===== config.mk =====
export PLATFORM = asap7
export DESIGN_NAME = dram_wr_ctl_flat
export DESIGN_NICKNAME = d
export VERILOG_FILES = /design/src/rtl/dram_wr_ctl_if.sv /design/src/rtl/dram_wr_ctl.sv /design/src/flat_wrapper.sv
export SDC_FILE = /design/constraint.sdc
export NUM_CORES = 1
export LEC_CHECK = 0
export ABC_CLOCK_PERIOD_IN_PS = 250
export BUFFER_PORTS_ARGS = -buffer_cell BUFx2_ASAP7_75t_R
export CORE_MARGIN = 0.5
export CORE_UTILIZATION = 55
export CORNER = BC
export DETAILED_ROUTE_END_ITERATION = 12
export PLACE_DENSITY = 0.88
export REMOVE_ABC_BUFFERS = 1
export SLEW_MARGIN = 10
export SYNTH_ARGS = -nofsm -noshare
export SYNTH_HDL_FRONTEND = slang
export SYNTH_SLANG_ARGS = --single-unit

===== constraint.sdc =====
# times in ps, capacitances in fF
create_clock -name clk_i -period 250 [get_ports clk_i]
set_clock_uncertainty 15 [all_clocks]
set_input_delay 37.5 -clock clk_i [delete_from_list [all_inputs] [get_ports clk_i]]
set_output_delay 37.5 -clock clk_i [all_outputs]
set_load 0.5 [all_outputs]

===== src/rtl/dram_wr_ctl_if.sv =====
// Data-RAM write bus: word-aligned beats with byte enables, held until acked.
// The controller drives the master side; the RAM drives mem_ack_i.
interface dram_wr_ctl_if #(
    parameter int XLEN = 32
);
    logic            mem_wr_en_o;
    logic [XLEN-1:0] mem_addr_o;
    logic [XLEN-1:0] mem_wr_data_o;
    logic [3:0]      mem_byte_en_o;
    logic            mem_ack_i;

    modport master (
        output mem_wr_en_o,
        output mem_addr_o,
        output mem_wr_data_o,
        output mem_byte_en_o,
        input  mem_ack_i
    );

    modport slave (
        input  mem_wr_en_o,
        input  mem_addr_o,
        input  mem_wr_data_o,
        input  mem_byte_en_o,
        output mem_ack_i
    );
endinterface


===== src/rtl/dram_wr_ctl.sv =====
// Store-side write controller: turns a byte/half/word store into one or two
// word-aligned write beats with byte enables; misaligned stores are split.
module dram_wr_ctl #(
    parameter int XLEN = 32
) (
    input  logic              clk_i,
    input  logic              rst_i,
    input  logic              wr_req_i,
    input  logic [2:0]        wr_sel_i,
    input  logic [XLEN-1:0]   wr_addr_i,
    input  logic [XLEN-1:0]   wr_data_i,
    output logic              ready_o,
    output logic              done_o,
    output logic              err_o,
    dram_wr_ctl_if.master     mem
);

    localparam logic [2:0] DRAM_WR_B = 3'd1;
    localparam logic [2:0] DRAM_WR_H = 3'd2;
    localparam logic [2:0] DRAM_WR_W = 3'd3;

    typedef enum logic [1:0] {
        IDLE,
        BEAT0,
        BEAT1,
        FIN
    } state_t;

    state_t state_q, state_d;

    logic              ready_q, done_q, err_q, err_d;
    logic              en_q, en_d;
    logic [XLEN-1:0]   addr_q, addr_d;
    logic [XLEN-1:0]   data_q, data_d;
    logic [3:0]        be_q, be_d;
    logic [XLEN-1:0]   hi_addr_q, hi_addr_d;
    logic [XLEN-1:0]   hi_data_q, hi_data_d;
    logic [3:0]        hi_be_q, hi_be_d;

    logic              valid_sel;
    logic [3:0]        lane_base;
    logic [7:0]        mask;
    logic [63:0]       wide;
    logic [63:0]       lane_data;
    logic [XLEN-1:0]   word_addr;

    // Request decode: an 8-lane window spanning this word and the next one.
    always_comb begin
        valid_sel = 1'b1;
        lane_base = '0;
        case (wr_sel_i)
            DRAM_WR_B: lane_base = 4'b0001;
            DRAM_WR_H: lane_base = 4'b0011;
            DRAM_WR_W: lane_base = 4'b1111;
            default:   valid_sel = 1'b0;
        endcase
        mask      = {4'b0000, lane_base} << wr_addr_i[1:0];
        wide      = {32'b0, wr_data_i} << {wr_addr_i[1:0], 3'b000};
        lane_data = '0;
        for (int unsigned i = 0; i < 8; i++) begin
            lane_data[8*i +: 8] = mask[i] ? wide[8*i +: 8] : 8'h00;
        end
        word_addr = {wr_addr_i[XLEN-1:2], 2'b00};
    end

    always_comb begin
        state_d   = state_q;
        err_d     = 1'b0;
        en_d      = en_q;
        addr_d    = addr_q;
        data_d    = data_q;
        be_d      = be_q;
        hi_addr_d = hi_addr_q;
        hi_data_d = hi_data_q;
        hi_be_d   = hi_be_q;
        case (state_q)
            IDLE: begin
                if (wr_req_i) begin
                    if (valid_sel) begin
                        state_d   = BEAT0;
                        en_d      = 1'b1;
                        addr_d    = word_addr;
                        data_d    = lane_data[31:0];
                        be_d      = mask[3:0];
                        hi_addr_d = word_addr + XLEN'(4);
                        hi_data_d = lane_data[63:32];
                        hi_be_d   = mask[7:4];
                    end else begin
                        state_d = FIN;
                        err_d   = 1'b1;
                    end
                end
            end
            BEAT0: begin
                if (mem.mem_ack_i) begin
                    if (hi_be_q != '0) begin
                        state_d = BEAT1;
                        addr_d  = hi_addr_q;
                        data_d  = hi_data_q;
                        be_d    = hi_be_q;
                    end else begin
                        state_d = FIN;
                        en_d    = 1'b0;
                        addr_d  = '0;
                        data_d  = '0;
                        be_d    = '0;
                    end
                end
            end
            BEAT1: begin
                if (mem.mem_ack_i) begin
                    state_d = FIN;
                    en_d    = 1'b0;
                    addr_d  = '0;
                    data_d  = '0;
                    be_d    = '0;
                end
            end
            FIN:     state_d = IDLE;
            default: state_d = IDLE;
        endcase
    end

    // Status flags are registered from the next state so every output is a flop.
    always_ff @(posedge clk_i) begin
        if (rst_i) begin
            state_q   <= IDLE;
            ready_q   <= 1'b1;
            done_q    <= 1'b0;
            err_q     <= 1'b0;
            en_q      <= 1'b0;
            addr_q    <= '0;
            data_q    <= '0;
            be_q      <= '0;
            hi_addr_q <= '0;
            hi_data_q <= '0;
            hi_be_q   <= '0;
        end else begin
            state_q   <= state_d;
            ready_q   <= (state_d == IDLE);
            done_q    <= (state_d == FIN);
            err_q     <= err_d;
            en_q      <= en_d;
            addr_q    <= addr_d;
            data_q    <= data_d;
            be_q      <= be_d;
            hi_addr_q <= hi_addr_d;
            hi_data_q <= hi_data_d;
            hi_be_q   <= hi_be_d;
        end
    end

    assign ready_o           = ready_q;
    assign done_o            = done_q;
    assign err_o             = err_q;
    assign mem.mem_wr_en_o   = en_q;
    assign mem.mem_addr_o    = addr_q;
    assign mem.mem_wr_data_o = data_q;
    assign mem.mem_byte_en_o = be_q;

endmodule

===== src/flat_wrapper.sv =====
// flat-port wrapper written by rule: the top's interface ports become plain ports
module dram_wr_ctl_flat 
#(
    parameter int XLEN = 32
)
  (clk_i, rst_i, wr_req_i, wr_sel_i, wr_addr_i, wr_data_i, ready_o, done_o, err_o, mem_mem_wr_en_o, mem_mem_addr_o, mem_mem_wr_data_o, mem_mem_byte_en_o, mem_mem_ack_i);
  dram_wr_ctl_if #(.XLEN(XLEN)) mem_i ();
  input  logic clk_i;
  input  logic rst_i;
  input  logic wr_req_i;
  input  logic [2:0] wr_sel_i;
  input  logic [XLEN-1:0] wr_addr_i;
  input  logic [XLEN-1:0] wr_data_i;
  output logic ready_o;
  output logic done_o;
  output logic err_o;
  output wire logic [$bits(mem_i.mem_wr_en_o)-1:0] mem_mem_wr_en_o;
  output wire logic [$bits(mem_i.mem_addr_o)-1:0] mem_mem_addr_o;
  output wire logic [$bits(mem_i.mem_wr_data_o)-1:0] mem_mem_wr_data_o;
  output wire logic [$bits(mem_i.mem_byte_en_o)-1:0] mem_mem_byte_en_o;
  input wire logic [$bits(mem_i.mem_ack_i)-1:0] mem_mem_ack_i;
  assign mem_mem_wr_en_o = mem_i.mem_wr_en_o;
  assign mem_mem_addr_o = mem_i.mem_addr_o;
  assign mem_mem_wr_data_o = mem_i.mem_wr_data_o;
  assign mem_mem_byte_en_o = mem_i.mem_byte_en_o;
  assign mem_i.mem_ack_i = mem_mem_ack_i;
  dram_wr_ctl #(.XLEN(XLEN)) u_core (.clk_i(clk_i), .rst_i(rst_i), .wr_req_i(wr_req_i), .wr_sel_i(wr_sel_i), .wr_addr_i(wr_addr_i), .wr_data_i(wr_data_i), .ready_o(ready_o), .done_o(done_o), .err_o(err_o), .mem(mem_i));
endmodule

==> results of run 1 <==
## routing by layer
layer  up-vias  global-route usage, %  wire (um)
M4         139                   3.49        290
M5           3                   4.78        109
M7           -                  0.187          4
M6           2                  0.184          3
M3         683                   27.3       1170
M2        4379                   30.8        827
M1        3163                      -          -
## how the worst max path moves through the flow
stage,from,to,slack (ps),cells past startpoint
4_1_cts,u_core.state_q[1],u_core.mem.mem_byte_en_o[1],14,5
6_report,u_core.state_q[1],u_core.mem.mem_byte_en_o[1],10,5
2_1_floorplan,u_core.state_q[0],u_core.mem.mem_addr_o[10],-150,5
3_5_place_dp,wr_addr_i[5],u_core.hi_addr_q[29],11,6
5_1_grt,u_core.state_q[1],u_core.mem.mem_byte_en_o[1],7,5
3_3_place_gp,wr_addr_i[5],u_core.hi_addr_q[29],12,6
## metrics by stage
step / TNS [ps] / area [sq um] / std cells / setup WS (ps) / hold WS (ps)
4_1_cts: 0 / 127 / 1107 / 14.4 / 0.253
3_5_place_dp: 0 / 115 / 995 / 11.0 / 20.6
5_1_grt: 0 / 128 / 1110 / 7.46 / 0.0279
3_3_place_gp: 0 / 115 / 995 / 11.7 / 20.4
6_report: 0 / 128 / 1110 / 10.4 / 1.89
2_1_floorplan: -11548 / 99.0 / 728 / -150 / 17.2
## registers in the layout, summed over array words and instances, names as in the netlist
| signal | cells |
|---|---|
| u_core.mem.mem_wr_data_o | 32 |
| u_core.hi_addr_q | 30 |
| u_core.mem.mem_addr_o | 30 |
| u_core.hi_data_q | 24 |
| u_core.mem.mem_byte_en_o | 4 |
| u_core.hi_be_q | 3 |
| u_core.state_q | 2 |
| u_core.done_o | 1 |
| u_core.err_o | 1 |
| u_core.mem.mem_wr_en_o | 1 |
| u_core.ready_o | 1 |
## logic make-up (layout without fill, tap and decap cells)
group	Yosys count	after routing	share of synthesized area (%)
AND/OR/NAND/NOR	190	190	16.5
flip-flops	129	129	36.2
AO/OA/AOI/OAI	287	287	33.8
adder cells (fa/ha/maj)	1	1	0.126
other	1	2	0.0420
buffers and inverters	153	370	8.62
XOR/XNOR	31	31	4.78
## Yosys cell counts, types with 8 or more instances
master / instances / area (sq um)
AND4x1: 14 / 1.43
XNOR2x2: 26 / 4.17
AND3x1: 25 / 2.19
INVx1: 88 / 3.85
OA21x2: 14 / 1.43
AO22x1: 16 / 2.10
NAND2x1: 51 / 4.46
AOI21x1: 57 / 6.65
AO21x1: 66 / 5.77
NOR2x1: 14 / 1.22
BUFx2: 57 / 4.16
AOI22x1: 8 / 1.17
AND2x2: 67 / 5.86
OA211x2: 51 / 5.95
AOI211x1: 41 / 7.17
OAI22x1: 16 / 2.33
OA22x2: 16 / 2.33
DFFHQNx1: 129 / 37.6
## power by group
part / leakage (uW) / switching [uW] / internal, uW / total [uW]
Sequential: 0.0210 / 115 / 1090 / 1200
Clock: 0.00583 / 332 / 667 / 1000
Combinational: 0.0500 / 597 / 584 / 1180
Total: 0.0769 / 1040 / 2340 / 3380
## critical path: stages, from the launching register on
cell and delay [ps]:
DFFHQNx1 56, XOR2x2 32, OR3x1 29, OR3x1 43, OA211x2 41, AOI211x1 11
## layout make-up
type | count | share of cell area, %
Sequential cell | 129 | 29.5
Tap cell | 100 | 2.29
Inverter | 88 | 3.02
Clock inverter | 3 | 0.194
Timing Repair Buffer | 250 | 15.2
Multi-Input combinational cell | 509 | 45.0
Tie cell | 2 | 0.0686
Clock buffer | 29 | 4.66
==> impl_metrics.env, run 1 <==
export IMPL_first_pass_iters=6
export IMPL_hp_start="wr_addr_i[2]"
export IMPL_initial_utilization_pct=56.4
export IMPL_worstPathRequired_ps=284
export IMPL_grt_pass1_wl_um=3750
export IMPL_synthCells=792
export IMPL_ff_latch_area_sq_um=37.6
export IMPL_die_area_sq_um=218
export IMPL_via_per_inst=7.54
export IMPL_dp_hpwl_um=1560
export IMPL_grt_start_max_net_pins=63
export IMPL_ant_nets=0
export IMPL_yosys_warnings=1
export IMPL_grt_setup_unrepaired="no"
export IMPL_drc=0
export IMPL_crit_fanout=9
export IMPL_final_nets=1068
export IMPL_synth_seq_cells=129
export IMPL_vias=8369
export IMPL_worst_slew_margin_rel_pct=43.3
export IMPL_ys_types=33
export IMPL_power_density_mw_per_mm2=26500
export IMPL_die_w_um=14.8
export IMPL_grt_pass1_vias=7725
export IMPL_num_io_pins=143
export IMPL_cts_buffers=17
export IMPL_port_buffers=140
export IMPL_status="finished, final reports clean"
export IMPL_fin_crit_ps=240
export IMPL_final_max_slew_viol_count=0
export IMPL_postLayoutCoreUtil_pct=69.1
export IMPL_multi_input_area_sq_um=57.4
export IMPL_cts_sinks=129
export IMPL_hp_class="in -> reg"
export IMPL_setup_violations=0
export IMPL_critical_path_class="reg -> reg"
export IMPL_end_kind="flip-flop"
export IMPL_reg2reg_from="u_core.state_q[1]"
export IMPL_min_period_over_period_pct=95.9
export IMPL_totalWireLength_um=2400
export IMPL_synth_yosys_seq_area_share_pct=36.2
export IMPL_cts_repair_resized=0
export IMPL_drive_gt1_share_pct=46.1
export IMPL_r2r_cells=5
export IMPL_die_h_um=14.8
export IMPL_r2r_end="u_core.mem.mem_byte_en_o[1]"
export IMPL_n_fill_cell=811
export IMPL_cts_tree="built"
export IMPL_power_uw=3380
export IMPL_async_reset_ff_share_pct=0
export IMPL_worstMarginPinSlew_ps=181
export IMPL_cp_start_kind="flip-flop"
export IMPL_final_hold_viol_count=0
export IMPL_core_sq_um=184
export IMPL_cts_hold_fix_buffers=80
export IMPL_whs_path_depth=4
export IMPL_synth_area_sq_um=104
export IMPL_antennaDiodeCount=0
export IMPL_gr_total_overflow=0
export IMPL_mostFrequentLayoutCell="BUFx2"
export IMPL_area_delta_synth_final_pct=22.6
export IMPL_htree_levels=4
export IMPL_drtIter0Drc=140
export IMPL_leakagePower_uw=0.0769
export IMPL_place_gp_congestion=0.582
export IMPL_synthFlopType="DFFHQNx1"
export IMPL_drv_cap=0
export IMPL_drt_wirelength_per_cell_um=2.17
export IMPL_worstPathArrival_ps=274
export IMPL_holdPathEnd="u_core.hi_addr_q[2]"
export IMPL_cts_root_buf="BUFx4"
export IMPL_reg2reg_slack_ps=10
export IMPL_row_count=50
export IMPL_post_cts_setup_buffers=0
export IMPL_ir_drop_mv=7.98
export IMPL_timing_fmax_mhz=4170
export IMPL_grt_usage_pct=13.7
export IMPL_postSynthAreaPerCell_sq_um=0.131
export IMPL_layout_common_cells="BUFx2, DFFHQNx1, INVx1, AND2x2, AO21x1"
export IMPL_clk_latency_ps=62
export IMPL_clk_pin_slew_ps=12
export IMPL_clockBufferDepth=2
(Power assumes the default switching activity.)
==> run 2: changes to the inputs <==
--- a/config.mk
+++ b/config.mk
@@ -11,6 +11,7 @@
 export CORE_UTILIZATION = 55
 export CORNER = BC
 export DETAILED_ROUTE_END_ITERATION = 12
+export MAX_ROUTING_LAYER = M5
 export PLACE_DENSITY = 0.88
 export REMOVE_ABC_BUFFERS = 1
 export SLEW_MARGIN = 10
==> impl_metrics.env, run 2 (synthesis results as in run 1) <==
export IMPL_status="finished, final reports clean"
export IMPL_htree_levels=4
export IMPL_leakagePower_uw=0.0752
export IMPL_mostFrequentLayoutCell="BUFx2"
export IMPL_multi_input_area_sq_um=57.4
export IMPL_port_buffers=140
export IMPL_r2r_cells=5
export IMPL_row_count=50
export IMPL_vias=8277
export IMPL_layout_common_cells="BUFx2, DFFHQNx1, INVx1, AND2x2, AO21x1"
export IMPL_ff_latch_area_sq_um=37.6
export IMPL_drt_wirelength_per_cell_um=2.15
export IMPL_place_gp_congestion=0.618
export IMPL_cts_tree="built"
export IMPL_die_area_sq_um=218
export IMPL_clockBufferDepth=2
export IMPL_min_period_over_period_pct=96.4
export IMPL_drive_gt1_share_pct=45.8
export IMPL_ir_drop_mv=6.79
export IMPL_timing_fmax_mhz=4150
export IMPL_power_density_mw_per_mm2=25400
export IMPL_grt_usage_pct=17.7
export IMPL_gr_total_overflow=0
export IMPL_via_per_inst=7.50
export IMPL_drv_cap=0
export IMPL_drc=0
export IMPL_worstPathArrival_ps=272
export IMPL_hp_start="wr_addr_i[9]"
export IMPL_setup_violations=0
export IMPL_critical_path_class="reg -> reg"
export IMPL_clkPwrFrac_pct=25.7
export IMPL_power_uw=3200
export IMPL_cts_sinks=129
export IMPL_cts_repair_resized=0
export IMPL_cp_start_kind="flip-flop"
export IMPL_n_fill_cell=846
export IMPL_power_frac_seq_pct=37.6
export IMPL_cts_buffers=17
export IMPL_ant_nets=0
export IMPL_clk_pin_slew_ps=11
export IMPL_antennaDiodeCount=0
export IMPL_drtIter0Drc=179
export IMPL_totalWireLength_um=2370
export IMPL_hold_ws_ps=2.12
export IMPL_largest_reg_flops=32
export IMPL_worstMarginPinSlew_ps=134
export IMPL_end_kind="flip-flop"
export IMPL_holdPathEnd="u_core.mem.mem_addr_o[9]"
export IMPL_final_area_sq_um=126
export IMPL_post_cts_setup_buffers=0
export IMPL_grt_pass1_vias=7774
export IMPL_first_pass_iters=4
export IMPL_placedInstanceArea_sq_um=115
export IMPL_whs_path_depth=4
export IMPL_r2r_end="u_core.mem.mem_byte_en_o[1]"
export IMPL_initial_utilization_pct=56.4
export IMPL_final_nets=1064
export IMPL_p_sw_share_pct=31.8
export IMPL_clk_latency_ps=61
export IMPL_final_max_slew_viol_count=0
export IMPL_grt_start_max_net_pins=63
export IMPL_switchingPower_uw=1020
export IMPL_die_w_um=14.8
export IMPL_core_sq_um=184
export IMPL_worst_slew_margin_rel_pct=58.1
export IMPL_comb_power_share_pct=36.7
export IMPL_grt_pass1_wl_um=3750
export IMPL_reg2reg_slack_ps=9
export IMPL_die_h_um=14.8
export IMPL_grt_setup_unrepaired="no"
export IMPL_crit_fanout=9
export IMPL_worstPathRequired_ps=281
export IMPL_final_hold_viol_count=0
export IMPL_num_io_pins=143
export IMPL_area_delta_synth_final_pct=21.0
export IMPL_p_int_uw=2180
export IMPL_tns_ps=0
export IMPL_dp_hpwl_um=1550
export IMPL_hp_class="in -> reg"
export IMPL_fin_crit_ps=241
export IMPL_startpoint="u_core.state_q[1]"
export IMPL_reg2reg_from="u_core.state_q[1]"
export IMPL_cts_root_buf="BUFx4"
## run 2: cell count changes in the layout (fill, tap and decap cells not counted)
| cell | change |
|---|---|
| BUFx2 | -3 |
| BUFx24 | -3 |
| BUFx3 | +1 |
| BUFx6f | -1 |
| INVx3 | +1 |
| INVx5 | -1 |
## run 2: per-layer routing
layer	track usage [%]	vias up	routed length [um]
M1	-	3153	-
M2	30.2	4277	799
M3	27.3	710	1160
M4	4.14	137	293
M5	4.86	0	118
M6	-	0	0
M7	-	-	0
## run 2: timing repair
action	4_1_cts	5_1_grt
hold buffers	74	5
endpoints found under the hold margin	99	5
setup endpoints to repair	0	0
## run 2: cell type report
type | instances | area share [%]
Clock buffer | 27 | 3.74
Clock inverter | 3 | 0.174
Inverter | 88 | 3.06
Multi-Input combinational cell | 509 | 45.6
Sequential cell | 129 | 29.9
Tap cell | 100 | 2.32
Tie cell | 2 | 0.0695
Timing Repair Buffer | 246 | 15.2
## run 2: metrics by stage
stage / setup WS, ps / cells / util [%]
global placement: 12.9 / 995 / 62.5
CTS: 12.5 / 1099 / 68.1
floorplan: -150 / 728 / -
detailed placement: 10.1 / 995 / 62.5
finish: 8.97 / 1104 / 68.3
global route: 3.16 / 1104 / 68.3
## run 2: worst max-delay path, cell delays in order, from the launching register on
cell      delay, ps
DFFHQNx1         57
XOR2x2           33
OR3x1            29
OR3x1            41
OA211x2          40
AOI211x1         10
## run 2: power by group through the flow
stage | clock [uW] | sequential (uW) | combinational, uW
after floorplan | 0 | 1210 | 776
after global placement | 0 | 1220 | 1130
after detailed placement | 0 | 1220 | 1140
after CTS | 826 | 1200 | 1170
after global routing | 850 | 1210 | 1230
final | 823 | 1200 | 1170
## run 2: how the worst max path moves through the flow
stage / to / depth (start not counted)
2_1_floorplan: u_core.mem.mem_addr_o[10] / 5
3_5_place_dp: u_core.hi_addr_q[29] / 6
4_1_cts: u_core.mem.mem_byte_en_o[1] / 5
5_1_grt: u_core.mem.mem_byte_en_o[1] / 5
3_3_place_gp: u_core.hi_addr_q[29] / 6
6_report: u_core.mem.mem_byte_en_o[1] / 5
